===== src/rtl/iboot_stream_loader_if.sv =====
// Flash-reader and memory-interface signal bundle for the boot-image loader.
// The loader connects through `master`; the flash reader / memory side uses `slave`.
interface iboot_stream_loader_if #(
  parameter int P_FLASH_ADDR_W = 23,
  parameter int P_MEM_ADDR_W   = 25,
  parameter int P_WORD_BYTES   = 4
);
  logic                        oFLASH_RQ_REQ;
  logic                        iFLASH_RQ_BUSY;
  logic [P_FLASH_ADDR_W-1:0]   oFLASH_RQ_ADDR;
  logic                        oFLASH_RD_REQ;
  logic                        iFLASH_RD_EMPTY;
  logic [7:0]                  iFLASH_RD_DATA;
  logic                        oMEMIF_REQ_VALID;
  logic                        oMEMIF_REQ_RW;
  logic [P_WORD_BYTES-1:0]     oMEMIF_REQ_DQM;
  logic [P_MEM_ADDR_W-1:0]     oMEMIF_REQ_ADDR;
  logic [8*P_WORD_BYTES-1:0]   oMEMIF_REQ_DATA;
  logic                        iMEMIF_REQ_LOCK;

  modport master (
    output oFLASH_RQ_REQ, oFLASH_RQ_ADDR, oFLASH_RD_REQ,
    output oMEMIF_REQ_VALID, oMEMIF_REQ_RW, oMEMIF_REQ_DQM, oMEMIF_REQ_ADDR, oMEMIF_REQ_DATA,
    input  iFLASH_RQ_BUSY, iFLASH_RD_EMPTY, iFLASH_RD_DATA, iMEMIF_REQ_LOCK
  );

  modport slave (
    input  oFLASH_RQ_REQ, oFLASH_RQ_ADDR, oFLASH_RD_REQ,
    input  oMEMIF_REQ_VALID, oMEMIF_REQ_RW, oMEMIF_REQ_DQM, oMEMIF_REQ_ADDR, oMEMIF_REQ_DATA,
    output iFLASH_RQ_BUSY, iFLASH_RD_EMPTY, iFLASH_RD_DATA, iMEMIF_REQ_LOCK
  );
endinterface


===== src/rtl/iboot_stream_loader.sv =====
// Boot loader: streams image bytes from the serial-flash reader, packs them into memory
// words and writes them out, optionally verifying a trailing checksum word.
module iboot_stream_loader #(
  parameter int P_FLASH_ADDR_W = 23,
  parameter int P_MEM_ADDR_W   = 25,
  parameter int P_WORD_BYTES   = 4,
  parameter int P_WORD_COUNT   = 32768,
  parameter int P_FLASH_BASE   = 0,
  parameter int P_MEM_BASE     = 0,
  parameter int P_CHECKSUM     = 1
) (
  input  logic                  iCLOCK,
  input  logic                  iRESET,
  input  logic                  iSTART,
  input  logic                  iBIG_ENDIAN,
  iboot_stream_loader_if.master bus,
  output logic                  oIBOOT_VALID,
  output logic                  oIBOOT_DONE,
  output logic                  oIBOOT_ERR,
  output logic [31:0]           oIBOOT_WORDS
);
  localparam int DW   = 8 * P_WORD_BYTES;
  localparam int NB   = (P_WORD_COUNT + P_CHECKSUM) * P_WORD_BYTES;
  localparam int RQ_W = $clog2(NB + 1);
  localparam int BI_W = (P_WORD_BYTES > 1) ? $clog2(P_WORD_BYTES) : 1;

  localparam logic [BI_W-1:0] LAST_LANE  = BI_W'(P_WORD_BYTES - 1);
  localparam logic [RQ_W-1:0] RQ_TOTAL   = RQ_W'(NB);
  localparam logic [31:0]     WORD_TOTAL = 32'(P_WORD_COUNT);

  localparam logic [2:0] S_IDLE  = 3'd0;
  localparam logic [2:0] S_GET   = 3'd1;
  localparam logic [2:0] S_WRITE = 3'd2;
  localparam logic [2:0] S_CHECK = 3'd3;
  localparam logic [2:0] S_DONE  = 3'd4;
  localparam logic [2:0] S_ERROR = 3'd5;

  logic [2:0]      state;
  logic [RQ_W-1:0] rq_cnt;
  logic [BI_W-1:0] byte_idx;
  logic [BI_W-1:0] lane;
  logic [31:0]     word_cnt;
  logic [DW-1:0]   word;
  logic [DW-1:0]   sum;
  logic            big_endian;
  logic            trailer;
  logic            run;
  logic            rq_fire;
  logic            take_byte;
  logic            accept;

  assign run       = !(state == S_IDLE || state == S_DONE || state == S_ERROR);
  assign rq_fire   = run && (rq_cnt < RQ_TOTAL) && !bus.iFLASH_RQ_BUSY;
  assign take_byte = (state == S_GET) && !bus.iFLASH_RD_EMPTY;
  assign accept    = (state == S_WRITE) && !bus.iMEMIF_REQ_LOCK;
  // Big-endian puts the first byte of a word into the most significant lane.
  assign lane      = big_endian ? (LAST_LANE - byte_idx) : byte_idx;

  assign bus.oFLASH_RQ_REQ    = rq_fire;
  assign bus.oFLASH_RQ_ADDR   = P_FLASH_ADDR_W'(P_FLASH_BASE) + P_FLASH_ADDR_W'(rq_cnt);
  assign bus.oFLASH_RD_REQ    = take_byte;
  assign bus.oMEMIF_REQ_VALID = accept;
  assign bus.oMEMIF_REQ_RW    = 1'b1;
  assign bus.oMEMIF_REQ_DQM   = '0;
  assign bus.oMEMIF_REQ_ADDR  = P_MEM_ADDR_W'(P_MEM_BASE) + P_MEM_ADDR_W'(word_cnt);
  assign bus.oMEMIF_REQ_DATA  = word;

  assign oIBOOT_VALID = run;
  assign oIBOOT_DONE  = (state == S_DONE);
  assign oIBOOT_ERR   = (state == S_ERROR);
  assign oIBOOT_WORDS = word_cnt;

  always_ff @(posedge iCLOCK or posedge iRESET) begin
    if (iRESET) begin
      state      <= S_IDLE;
      rq_cnt     <= '0;
      byte_idx   <= '0;
      word_cnt   <= '0;
      word       <= '0;
      sum        <= '0;
      big_endian <= 1'b0;
      trailer    <= 1'b0;
    end else begin
      // The request side runs ahead of packing, bounded only by the byte total.
      if (rq_fire) rq_cnt <= rq_cnt + 1'b1;
      case (state)
        S_IDLE, S_DONE, S_ERROR: begin
          if (iSTART) begin
            rq_cnt     <= '0;
            byte_idx   <= '0;
            word_cnt   <= '0;
            sum        <= '0;
            trailer    <= 1'b0;
            big_endian <= iBIG_ENDIAN;
            state      <= S_GET;
          end
        end
        S_GET: begin
          if (take_byte) begin
            word[{lane, 3'b000} +: 8] <= bus.iFLASH_RD_DATA;
            if (byte_idx == LAST_LANE) begin
              byte_idx <= '0;
              state    <= trailer ? S_CHECK : S_WRITE;
            end else begin
              byte_idx <= byte_idx + 1'b1;
            end
          end
        end
        S_WRITE: begin
          if (accept) begin
            word_cnt <= word_cnt + 32'd1;
            sum      <= sum + word;
            if (word_cnt + 32'd1 == WORD_TOTAL) begin
              if (P_CHECKSUM != 0) begin
                trailer <= 1'b1;
                state   <= S_GET;
              end else begin
                state   <= S_DONE;
              end
            end else begin
              state <= S_GET;
            end
          end
        end
        // The trailer word sits in the packing register and is compared, never written.
        S_CHECK: state <= (word == sum) ? S_DONE : S_ERROR;
        default: state <= S_IDLE;
      endcase
    end
  end
endmodule


===== src/flat_wrapper.sv =====
// flat-port wrapper written by rule: the top's interface ports become plain ports
module iboot_stream_loader_flat 
#(
  parameter int P_FLASH_ADDR_W = 23,
  parameter int P_MEM_ADDR_W   = 25,
  parameter int P_WORD_BYTES   = 4,
  parameter int P_WORD_COUNT   = 32768,
  parameter int P_FLASH_BASE   = 0,
  parameter int P_MEM_BASE     = 0,
  parameter int P_CHECKSUM     = 1
)
  (iCLOCK, iRESET, iSTART, iBIG_ENDIAN, oIBOOT_VALID, oIBOOT_DONE, oIBOOT_ERR, oIBOOT_WORDS, bus_oFLASH_RQ_REQ, bus_oFLASH_RQ_ADDR, bus_oFLASH_RD_REQ, bus_oMEMIF_REQ_VALID, bus_oMEMIF_REQ_RW, bus_oMEMIF_REQ_DQM, bus_oMEMIF_REQ_ADDR, bus_oMEMIF_REQ_DATA, bus_iFLASH_RQ_BUSY, bus_iFLASH_RD_EMPTY, bus_iFLASH_RD_DATA, bus_iMEMIF_REQ_LOCK);
  iboot_stream_loader_if #(.P_FLASH_ADDR_W(P_FLASH_ADDR_W), .P_MEM_ADDR_W(P_MEM_ADDR_W), .P_WORD_BYTES(P_WORD_BYTES)) bus_i ();
  input  logic iCLOCK;
  input  logic iRESET;
  input  logic iSTART;
  input  logic iBIG_ENDIAN;
  output logic oIBOOT_VALID;
  output logic oIBOOT_DONE;
  output logic oIBOOT_ERR;
  output logic [31:0] oIBOOT_WORDS;
  output wire logic [$bits(bus_i.oFLASH_RQ_REQ)-1:0] bus_oFLASH_RQ_REQ;
  output wire logic [$bits(bus_i.oFLASH_RQ_ADDR)-1:0] bus_oFLASH_RQ_ADDR;
  output wire logic [$bits(bus_i.oFLASH_RD_REQ)-1:0] bus_oFLASH_RD_REQ;
  output wire logic [$bits(bus_i.oMEMIF_REQ_VALID)-1:0] bus_oMEMIF_REQ_VALID;
  output wire logic [$bits(bus_i.oMEMIF_REQ_RW)-1:0] bus_oMEMIF_REQ_RW;
  output wire logic [$bits(bus_i.oMEMIF_REQ_DQM)-1:0] bus_oMEMIF_REQ_DQM;
  output wire logic [$bits(bus_i.oMEMIF_REQ_ADDR)-1:0] bus_oMEMIF_REQ_ADDR;
  output wire logic [$bits(bus_i.oMEMIF_REQ_DATA)-1:0] bus_oMEMIF_REQ_DATA;
  input wire logic [$bits(bus_i.iFLASH_RQ_BUSY)-1:0] bus_iFLASH_RQ_BUSY;
  input wire logic [$bits(bus_i.iFLASH_RD_EMPTY)-1:0] bus_iFLASH_RD_EMPTY;
  input wire logic [$bits(bus_i.iFLASH_RD_DATA)-1:0] bus_iFLASH_RD_DATA;
  input wire logic [$bits(bus_i.iMEMIF_REQ_LOCK)-1:0] bus_iMEMIF_REQ_LOCK;
  assign bus_oFLASH_RQ_REQ = bus_i.oFLASH_RQ_REQ;
  assign bus_oFLASH_RQ_ADDR = bus_i.oFLASH_RQ_ADDR;
  assign bus_oFLASH_RD_REQ = bus_i.oFLASH_RD_REQ;
  assign bus_oMEMIF_REQ_VALID = bus_i.oMEMIF_REQ_VALID;
  assign bus_oMEMIF_REQ_RW = bus_i.oMEMIF_REQ_RW;
  assign bus_oMEMIF_REQ_DQM = bus_i.oMEMIF_REQ_DQM;
  assign bus_oMEMIF_REQ_ADDR = bus_i.oMEMIF_REQ_ADDR;
  assign bus_oMEMIF_REQ_DATA = bus_i.oMEMIF_REQ_DATA;
  assign bus_i.iFLASH_RQ_BUSY = bus_iFLASH_RQ_BUSY;
  assign bus_i.iFLASH_RD_EMPTY = bus_iFLASH_RD_EMPTY;
  assign bus_i.iFLASH_RD_DATA = bus_iFLASH_RD_DATA;
  assign bus_i.iMEMIF_REQ_LOCK = bus_iMEMIF_REQ_LOCK;
  iboot_stream_loader #(.P_FLASH_ADDR_W(P_FLASH_ADDR_W), .P_MEM_ADDR_W(P_MEM_ADDR_W), .P_WORD_BYTES(P_WORD_BYTES), .P_WORD_COUNT(P_WORD_COUNT), .P_FLASH_BASE(P_FLASH_BASE), .P_MEM_BASE(P_MEM_BASE), .P_CHECKSUM(P_CHECKSUM)) u_core (.iCLOCK(iCLOCK), .iRESET(iRESET), .iSTART(iSTART), .iBIG_ENDIAN(iBIG_ENDIAN), .bus(bus_i), .oIBOOT_VALID(oIBOOT_VALID), .oIBOOT_DONE(oIBOOT_DONE), .oIBOOT_ERR(oIBOOT_ERR), .oIBOOT_WORDS(oIBOOT_WORDS));
endmodule

===== config.mk =====
export PLATFORM = ihp-sg13g2
export DESIGN_NAME = iboot_stream_loader_flat
export DESIGN_NICKNAME = d
export VERILOG_FILES = /design/src/rtl/iboot_stream_loader_if.sv /design/src/rtl/iboot_stream_loader.sv /design/src/flat_wrapper.sv
export SDC_FILE = /design/constraint.sdc
export NUM_CORES = 1
export LEC_CHECK = 0
export ABC_CLOCK_PERIOD_IN_PS = 5500
export BUFFER_PORTS_ARGS = -buffer_cell sg13g2_buf_2
export CAP_MARGIN = 20
export CELL_PAD_IN_SITES_DETAIL_PLACEMENT = 0
export CELL_PAD_IN_SITES_GLOBAL_PLACEMENT = 1
export CORE_ASPECT_RATIO = 1.1
export CORE_UTILIZATION = 25
export CTS_BUF_LIST = sg13g2_buf_4 sg13g2_buf_8
export DETAILED_ROUTE_END_ITERATION = 8
export PLACE_DENSITY_LB_ADDON = 0.1
export SYNTH_ARGS = -nofsm -noshare
export SYNTH_HDL_FRONTEND = slang
export SYNTH_SLANG_ARGS = --single-unit

===== constraint.sdc =====
create_clock -name iCLOCK -period 5.5 [get_ports iCLOCK]
set_input_delay 1.1 -clock iCLOCK [delete_from_list [all_inputs] [get_ports iCLOCK]]
set_output_delay 1.1 -clock iCLOCK [all_outputs]
set_load 0.01 [all_outputs]

==> results of run 1 <==
[metrics by stage]
| stage | cell area, µm² | util |
|---|---|---|
| 2_1_floorplan | 14400 | - |
| 3_3_place_gp | 14900 | 0.262 |
| 3_5_place_dp | 14900 | 0.262 |
| 4_1_cts | 16100 | 0.283 |
| 5_1_grt | 16100 | 0.283 |
| 6_report | 16100 | 0.283 |
[layout by cell type, fill, tap and decap left out]
cell	Yosys	final
dfrbpq_1	121	121
or3_2	3	3
buf_2	12	127
xnor2_1	34	34
mux2_1	31	31
inv_1	32	39
or2_2	2	2
and3_1	4	4
nor3_1	22	22
nand3b_1	13	13
nor4_1	12	12
or3_1	6	6
a21oi_2	1	1
a22oi_1	10	10
and2_1	24	24
a21oi_1	52	52
a21o_1	21	21
xor2_1	37	37
o21ai_1	115	115
inv_2	1	1
tiehi	1	1
nor2_1	74	74
tielo	1	9
nand2_1	97	97
nor4_2	2	2
nand2_2	2	2
mux2_2	1	1
nand4_1	19	19
buf_1	98	69
nand2b_1	12	12
nor3_2	1	1
nor2b_1	14	14
and4_1	12	12
a221oi_1	16	16
buf_8	8	49
nand3_1	37	37
or2_1	17	17
and3_2	1	1
[where the power goes]
part / total [W] / switching [W] / internal (W)
registers: 0.00172 / 0.000213 / 0.00150
logic: 0.00109 / 0.000620 / 0.000472
clock network: 0.000981 / 0.000324 / 0.000654
total: 0.00379 / 0.00116 / 0.00263
[state kept, by name, indices dropped and copies added (netlist names)]
signal / count
u_core.byte_idx: 2
u_core.trailer: 1
u_core.bus.oMEMIF_REQ_DATA: 32
u_core.big_endian: 1
u_core.oIBOOT_WORDS: 32
u_core.state: 3
u_core.rq_cnt: 18
u_core.sum: 32
[worst max path at each step]
stage                                                  start                            end  slack [ps]  cells after the start
after floorplan                                       iRESET  u_core.big_endian$_DFFE_PP0P_        2120                      1
after CTS                                bus_iMEMIF_REQ_LOCK           bus_oMEMIF_REQ_VALID        2610                      5
after global routing      u_core.oIBOOT_WORDS[2]$_DFFE_PP0P_     u_core.trailer$_DFFE_PP0P_        2520                     12
after detailed placement                 bus_iMEMIF_REQ_LOCK     u_core.sum[21]$_DFFE_PP0P_        2560                     11
after global placement                   bus_iMEMIF_REQ_LOCK     u_core.sum[21]$_DFFE_PP0P_        2600                     11
final                                    bus_iMEMIF_REQ_LOCK           bus_oMEMIF_REQ_VALID        2670                      5
[cell families (layout without fill, tap and decap cells)]
logic type,Yosys count,count (layout),share of synthesized area
AND/OR/NAND/NOR,374,374,0.233
AO/OA/AOI/OAI,215,215,0.149
buffers and inverters,162,285,0.0938
flip-flops,121,121,0.412
XOR/XNOR,71,71,0.0716
multiplexers,32,32,0.0405
other,2,10,0.00101
[synthesized netlist by cell type (2+ instances only)]
cell type  number
o21ai_1       115
a221oi_1       16
or2_2           2
nand3b_1       13
nor3_1         22
dfrbpq_1      121
nor4_1         12
nor4_2          2
or3_1           6
buf_2          12
xnor2_1        34
or2_1          17
and3_1          4
or3_2           3
a21o_1         21
buf_8           8
nand2_1        97
mux2_1         31
buf_4          11
nand2b_1       12
nor2_1         74
buf_1          98
nand2_2         2
nand3_1        37
nor2b_1        14
inv_1          32
nand4_1        19
and4_1         12
and2_1         24
a21oi_1        52
a22oi_1        10
xor2_1         37
[routing by layer]
metal | global-route usage | vias up | routed length (µm)
Metal5 | 0 | - | 0
Metal4 | 0 | 0 | 280
Metal3 | 0.109 | 49 | 17300
Metal2 | 0.152 | 3130 | 19300
Metal1 | - | 3640 | -
[cell type report]
class	count	area, µm²	share of cell area
Sequential cell	121	5930	0.368
Clock buffer	49	1160	0.0717
Timing Repair Buffer	196	1650	0.102
Multi-Input combinational cell	692	7100	0.440
Inverter	33	181	0.0113
Tie cell	10	72.6	0.00450
Clock inverter	7	38.1	0.00236
==> summary.txt, run 1 <==
worst r2r path cells -> 12
CTS clock-pin slew for the worst setup and hold paths -> 20 ps
crit path cell chain -> buf_2, inv_1, nand2_2, inv_1, buf_2
Taps Inserted -> 0
Initial DRC Count -> 226
drt wl/cell -> 33.3 µm
Worst VDD drop -> 0.00263 V
initial antenna violation count -> 0
setup_tns -> 0 ps
CTS tree -> built
Mapped Area -> 0.0144 mm²
fin crit period -> 2830 ps
clock sink count -> 121
Tot GR Track Use -> 0.0645
max-fanout violation count -> 1
number of gates resized after CTS -> 0
Die Wd -> 264 µm
Fin. Hold Viols -> 0
n_diodes -> 0
final WL -> 36,900 µm
largest net degree at the start of global routing -> 17
HP Start -> u_core.sum[18]$_DFFE_PP0P_
largest cells by area after synthesis -> dfrbpq_1 (41%), o21ai_1 (7.3%), buf_1 (4.9%)
power per cell area -> 235 mW/mm²
max_cap viols -> 0
Max Freq -> 353 MHz
pre-CTS setup slack -> 2560 ps
critical path's slowest cell -> inv_1
# hold bufs at CTS -> 0
R2R setup slack -> 2740 ps
Max Slew Vio Count -> 0
CP delay by family, top -> buffers and inverters
Yosys top cell by area -> dfrbpq_1
Clk Latency, worst-skew pair -> 300 ps
HPWL after DPL -> 28,500 µm
Die Height -> 287 µm
hold path cells -> 1
Syn Area/Cell -> 14.7 µm²
WP buf/inv -> 4
synthesis-to-finish area growth -> 12.1%
Crit Path Max Fanout -> 8
first-pass GRT wire length -> 54,700 µm
CTS buffer count -> 49
Hold WS -> 292 ps
CP startpoint kind -> input pin
r2r endpoint -> u_core.trailer$_DFFE_PP0P_
run status -> complete, but fails checks
post-synthesis cell count -> 977
Fillers -> 3,931
post-route insts no fill -> 1,108
Max stage delay on crit path -> 230 ps
number of global-route vias before repair -> 7,212
library cells used by synthesis -> 39
Final Skew -> 5.31 ps
RSZ-0062 raised after global routing -> false
# nets final -> 1,118
crit path DAT -> 1730 ps
sink of the worst hold path -> u_core.sum[18]$_DFFE_PP0P_
IO Port Bufs -> 127
DRC viols -> 0
crit path kind -> input pin to output port
DIE AREA -> 0.0756 mm²
drt via density -> 6.15
Post-CTS Setup Inserts -> 0
via count -> 6,819
Max-slew headroom -> 0.749
Inst Count DP -> 1,052
1st-pass router iterations -> 6
endpoints failing setup -> 0
class of the worst hold path -> flip-flop to flip-flop
leakage power -> 2620 nW
I/O pin count -> 138
Primary FF master, synth -> dfrbpq_1
failing checks -> max-fanout violations
post-synthesis register bit count -> 121
Initial Utilization -> 0.252
CP required -> 4400 ps
area share of the largest cell type after synthesis -> 0.412
Antenna Violating Nets Remaining -> 0
Seq/Total Area, Yosys -> 0.412
period utilisation layout -> 0.515
GP Congestion -> 0.517
Worst Tran Pin Value -> 629 ps
beginning of the worst register-to-register path -> u_core.oIBOOT_WORDS[2]$_DFFE_PP0P_
root buffer cell -> buf_8
Critical Path End Type -> output port
gr ovfl total -> 0
CTS H-tree lvls -> 5
PnR Total Power -> 0.00379 W
fin worst setup slack -> 2670 ps
row cnt -> 66
Max Buffers Root-to-Sink -> 3
proportion of layout cells with a drive suffix above 1 -> 0.171
core footprint -> 0.0570 mm²
synth warn -> 1
No activity file was read; power rests on OpenSTA's default activity.
==> run 2: changes to the inputs <==
ABC_CLOCK_PERIOD_IN_PS = 2350   (was 5500)
clock period = 2.35 ns   (was 5.5 ns; I/O delays follow)
==> summary.txt, run 2 (synthesized netlist as in run 1, its figures left out) <==
core footprint -> 0.0570 mm² (unchanged)
most common cell after layout, fill and taps aside -> buf_2
Critical Path End Type -> flip-flop
drt via density -> 6.10 (-0.81%)
number of global-route vias before repair -> 7,624 (+5.7%)
max-fanout violation count -> 1 (unchanged)
# hold bufs at CTS -> 0 (unchanged)
Max Freq -> 453 MHz
Placed Area -> 0.0153 mm² (+2.5%)
CTS H-tree lvls -> 5 (unchanged)
crit path DAT -> 2380 ps (+650 ps)
HPWL after DPL -> 29,500 µm (+3.4%)
HP Start -> u_core.trailer$_DFFE_PP0P_
max_cap viols -> 0 (unchanged)
failing checks -> max-fanout violations
Crit Path Max Fanout -> 5 (-3)
row cnt -> 66 (unchanged)
DRC viols -> 0 (unchanged)
CP required -> 2530 ps (-1870 ps)
DIE AREA -> 0.0756 mm² (unchanged)
Fin. Hold Viols -> 0 (unchanged)
final WL -> 38,100 µm (+3.2%)
largest net degree at the start of global routing -> 17 (unchanged)
Clk Latency, worst-skew pair -> 300 ps (about the same)
I/O pin count -> 138 (unchanged)
Worst Tran Pin Value -> 537 ps (-92.2 ps)
CTS tree -> built
crit path kind -> flip-flop to flip-flop
Max Slew Vio Count -> 0 (unchanged)
gr ovfl total -> 0 (unchanged)
endpoints failing setup -> 0 (unchanged)
drt wl/cell -> 32.6 µm (-2.1%)
Hold WS -> 291 ps (-1.58 ps)
Critical Path Start -> u_core.rq_cnt[2]$_DFF_PP0_
Max-slew headroom -> 0.786 (+0.0368)
period utilisation layout -> 0.938
CP delay by family, top -> simple AND/OR/NAND/NOR gates
CTS buffer count -> 49 (unchanged)
Antenna Violating Nets Remaining -> 0 (unchanged)
Die Height -> 287 µm (unchanged)
Tot GR Track Use -> 0.0662 (+0.00175)
beginning of the worst register-to-register path -> u_core.rq_cnt[2]$_DFF_PP0_
CTS clock-pin slew for the worst setup and hold paths -> 30 ps (about the same)
run status -> complete, but fails checks
Die Wd -> 264 µm (unchanged)
# nets final -> 1,178 (+5.4%)
synthesis-to-finish area growth -> 15.7%
via count -> 7,130 (+4.6%)
initial antenna violation count -> 0 (unchanged)
fin area -> 0.0166 mm² (+3.2%)
class of the worst hold path -> flip-flop to flip-flop
first-pass GRT wire length -> 56,800 µm (+3.7%)
crit path cell chain -> nor4_2, nand4_1, a221oi_1, and2_2, and4_2, and4_2, and4_1, and4_1, and3_2, nand2_2, xor2_1, nor2_1
1st-pass router iterations -> 6 (unchanged)
R2R setup slack -> 140 ps (-2600 ps)
proportion of layout cells with a drive suffix above 1 -> 0.179 (+0.00746)
n_diodes -> 0 (unchanged)
Initial DRC Count -> 277 (+23%)
Final Skew -> 6.38 ps (+1.07 ps)
commonest non-fill, non-tap cells in the layout -> buf_2 (135), dfrbpq_1 (121), buf_1 (120)
Initial Utilization -> 0.252 (unchanged)
leakage power -> 2580 nW (-1.4%)
Taps Inserted -> 0 (unchanged)
IO Port Bufs -> 127 (unchanged)
PnR Total Power -> 0.00901 W (+140%)
WP buf/inv -> 0 (-4)
critical path's slowest cell -> and4_2
fin crit period -> 2210 ps
Max stage delay on crit path -> 230 ps (about the same)
GP Congestion -> 0.520 (+0.62%)
root buffer cell -> buf_8
Worst VDD drop -> 0.00626 V (+140%)
clock sink count -> 121 (unchanged)
CP startpoint kind -> flip-flop
power per cell area -> 542 mW/mm² (+130%)
Max Buffers Root-to-Sink -> 3 (unchanged)
==> run 2: changes by cell type in the layout (fill, tap and decap cells not counted) <==
cell    change
and2_1      -1
buf_1      +51
and2_2      +1
nor4_2      +4
nor4_1      -4
and4_2      +3
buf_2       +8
inv_1       -1
buf_4       +1
nor3_1      -1
nor3_2      +1
inv_2       +1
and4_1      -3
==> run 2: final timing paths <==
path,end,cells after the start
max,u_core.rq_cnt[16]$_DFF_PP0_,12
min,u_core.trailer$_DFFE_PP0P_,2
max reg2reg,u_core.rq_cnt[16]$_DFF_PP0_,12
min reg2reg,u_core.trailer$_DFFE_PP0P_,2
max in group asynchronous,u_core.rq_cnt[0]$_DFF_PP0_,5
min in group asynchronous,u_core.sum[26]$_DFFE_PP0P_,3
==> run 2: routing by layer <==
metal	vias to the layer above	global-route usage	routed length (µm)
Metal5	-	0	21
Metal3	67	0.111	17500
Metal2	3308	0.157	20200
Metal4	4	0.000800	353
Metal1	3751	-	-
==> run 2: worst min-delay path: cells and delay by family, from the launching register on <==
family / cells / cell delay [ps]
flip-flops: 1 / 180
AND/OR/NAND/NOR: 1 / 30
AO/OA/AOI/OAI: 1 / 40
==> run 2: timing repair <==
item                                    4_1_cts  5_1_grt
setup buffers                                 0       12
hold endpoints to repair                      0        0
pin swaps                                     0       16
endpoints found under the setup margin        1       15
gates resized for setup                       2        7
==> run 2: area by class of cell <==
cell class | count | area, µm²
multi-input combinational | 692 | 7160
fill | 3949 | 40400
tie | 10 | 72.6
clock inverter | 7 | 38.1
sequential | 121 | 5930
clock buffer | 49 | 1160
inverter | 33 | 183
timing repair buffer | 256 | 2110
==> run 2: stage by stage <==
stage / instances / setup TNS, ps / worst slack, ps / utilization
final: 1168 / 0 / 145 / 0.292
after CTS: 1156 / 0 / 9.70 / 0.290
after detailed placement: 1100 / -17.5 / -17.5 / 0.269
after global placement: 1100 / 0 / 37.3 / 0.269
after floorplan: 985 / 0 / 2.85 / -
after global routing: 1168 / -11.7 / -11.7 / 0.292
==> run 2: power breakdown <==
group / internal [W] / total, W / switching, W
combinational: 0.00119 / 0.00271 / 0.00152
clock: 0.00153 / 0.00231 / 0.000780
sequential: 0.00352 / 0.00399 / 0.000465
total: 0.00624 / 0.00901 / 0.00277
==> run 3: changes to the inputs <==
CORE_UTILIZATION = 42   (was 25)
==> summary.txt, run 3 (synthesized netlist as in run 1, its figures left out) <==
power per cell area -> 536 mW/mm² (-1.0%)
fin crit period -> 2240 ps (+34.5 ps)
failing checks -> max-fanout violations
HPWL after DPL -> 25,200 µm (-15%)
row cnt -> 50 (-24%)
Tot GR Track Use -> 0.0898 (+0.0236)
Antenna Violating Nets Remaining -> 0 (unchanged)
Max-slew headroom -> 0.765 (-0.0211)
root buffer cell -> buf_8
drt wl/cell -> 28.4 µm (-13%)
CTS tree -> built
Fillers -> 1,982 (-50%)
Taps Inserted -> 0 (unchanged)
Finished Core Util -> 0.496 (+0.204)
endpoints failing setup -> 0 (unchanged)
leakage power -> 1130 nW (-56%)
DRC viols -> 0 (unchanged)
via count -> 7,023 (-1.5%)
# nets final -> 1,162 (-1.4%)
worst r2r path cells -> 12 (unchanged)
period utilisation layout -> 0.953 (+0.0147)
Clk Latency, worst-skew pair -> 300 ps (about the same)
GP Congestion -> 0.543 (+4.5%)
final WL -> 32,800 µm (-14%)
largest net degree at the start of global routing -> 17 (unchanged)
1st-pass router iterations -> 4 (-2)
initial antenna violation count -> 0 (unchanged)
commonest non-fill, non-tap cells in the layout -> buf_2 (139), dfrbpq_1 (121), o21ai_1 (115)
drt via density -> 6.10 (-0.13%)
CP delay by family, top -> simple AND/OR/NAND/NOR gates
proportion of layout cells with a drive suffix above 1 -> 0.184 (+0.00509)
Final Skew -> 5.64 ps (-0.746 ps)
Initial DRC Count -> 317 (+14%)
Die Wd -> 211 µm (-20%)
critical path's slowest cell -> and4_2
run status -> complete, but fails checks
most common cell after layout, fill and taps aside -> buf_2
Die Height -> 229 µm (-20%)
number of global-route vias before repair -> 7,299 (-4.3%)
synthesis-to-finish area growth -> 14.9%
DIE AREA -> 0.0485 mm² (-36%)
Worst Tran Pin Value -> 590 ps (+53.0 ps)
Max Freq -> 446 MHz (-1.5%)
Max Buffers Root-to-Sink -> 3 (unchanged)
setup_tns -> 0 ps (unchanged)
Initial Utilization -> 0.432 (+0.180)
Inst Count DP -> 1,086 (-1.3%)
Fin. Hold Viols -> 0 (unchanged)
Worst VDD drop -> 0.0102 V (+62%)
post-route insts no fill -> 1,152 (-1.4%)
fin area -> 0.0165 mm² (-0.70%)
Critical Path End Type -> flip-flop
crit path DAT -> 2420 ps (+40 ps)
crit path cell chain -> nor4_2, nand4_1, a221oi_1, and2_2, and4_1, and4_2, and4_1, and4_1, and3_2, nand2_2, xor2_1, nor2_1
hold path cells -> 2 (unchanged)
I/O pin count -> 138 (unchanged)
first-pass GRT wire length -> 49,900 µm (-12%)
# hold bufs at CTS -> 0 (unchanged)
CTS buffer count -> 49 (unchanged)
class of the worst hold path -> flip-flop to flip-flop
IO Port Bufs -> 127 (unchanged)
gr ovfl total -> 0 (unchanged)
fin worst setup slack -> 110 ps (-34.5 ps)
max_cap viols -> 0 (unchanged)
Placed Area -> 0.0152 mm² (-0.64%)
crit path kind -> flip-flop to flip-flop
Crit Path Max Fanout -> 6 (+1)
CTS clock-pin slew for the worst setup and hold paths -> 20 ps (about the same)
clock sink count -> 121 (unchanged)
Max Slew Vio Count -> 0 (unchanged)
Max stage delay on crit path -> 240 ps (about the same)
CP startpoint kind -> flip-flop
max-fanout violation count -> 1 (unchanged)
Levels on crit path -> 12 (unchanged)
pre-CTS setup slack -> 70.9 ps (+88.4 ps)
WP buf/inv -> 0 (unchanged)
CTS H-tree lvls -> 5 (unchanged)
n_diodes -> 0 (unchanged)
CP required -> 2530 ps (about the same)
core footprint -> 0.0333 mm² (-42%)
Most common cell on crit path -> and4_1
## run 3: cell type report
type	instances	area (µm²)	share of cell area
tie cells	10	72.6	0.00439
multi-input cells	692	7150	0.433
repair buffers	240	2000	0.121
clock buffers	49	1160	0.0699
flip-flops and latches	121	5930	0.359
inverters	33	183	0.0111
clock inverters	7	38.1	0.00231
## run 3: power by group
part           total (W)  switching, W  internal [W]
Combinational    0.00262       0.00147       0.00116
Clock            0.00227      0.000743       0.00153
Sequential       0.00396      0.000438       0.00352
Total            0.00886       0.00265       0.00621
## run 3: timing repair
action                                  CTS  global route
hold endpoints to repair                  0             0
setup buffers                             0            10
gates resized for setup                   0             8
endpoints found under the setup margin    0            14
## run 3: stage by stage
step	power (W)	hold WS, ps
after CTS	0.00888	291
final	0.00886	291
after global routing	0.00934	311
after detailed placement	0.00658	285
after floorplan	0.00582	262
after global placement	0.00659	289
## run 3: path summary, 6_finish.rpt
path                                       startpoint  slack (ps)                                        end
max in group asynchronous                      iRESET        1230                 u_core.rq_cnt[6]$_DFF_PP0_
min in group asynchronous                      iRESET         440  u_core.bus.oMEMIF_REQ_DATA[0]$_DFFE_PP0P_
setup reg to reg           u_core.rq_cnt[7]$_DFF_PP0_         110                u_core.rq_cnt[16]$_DFF_PP0_
hold reg to reg            u_core.trailer$_DFFE_PP0P_         290                 u_core.trailer$_DFFE_PP0P_
setup / recovery           u_core.rq_cnt[7]$_DFF_PP0_         110                u_core.rq_cnt[16]$_DFF_PP0_
hold / removal             u_core.trailer$_DFFE_PP0P_         290                 u_core.trailer$_DFFE_PP0P_
## run 3: tightest hold or removal path: cells and delay by family (launching register included)
| kind | cells | cell delay (ps) |
|---|---|---|
| AO/OA/AOI/OAI | 1 | 50 |
| flip-flops | 1 | 180 |
| AND/OR/NAND/NOR | 1 | 30 |
## run 3: routing by layer
metal   track usage  wire, µm  up-vias
Metal5            0         0        -
Metal4            0       239        0
Metal3        0.147     15100       75
Metal2        0.219     17400     3220
Metal1            -         -     3728
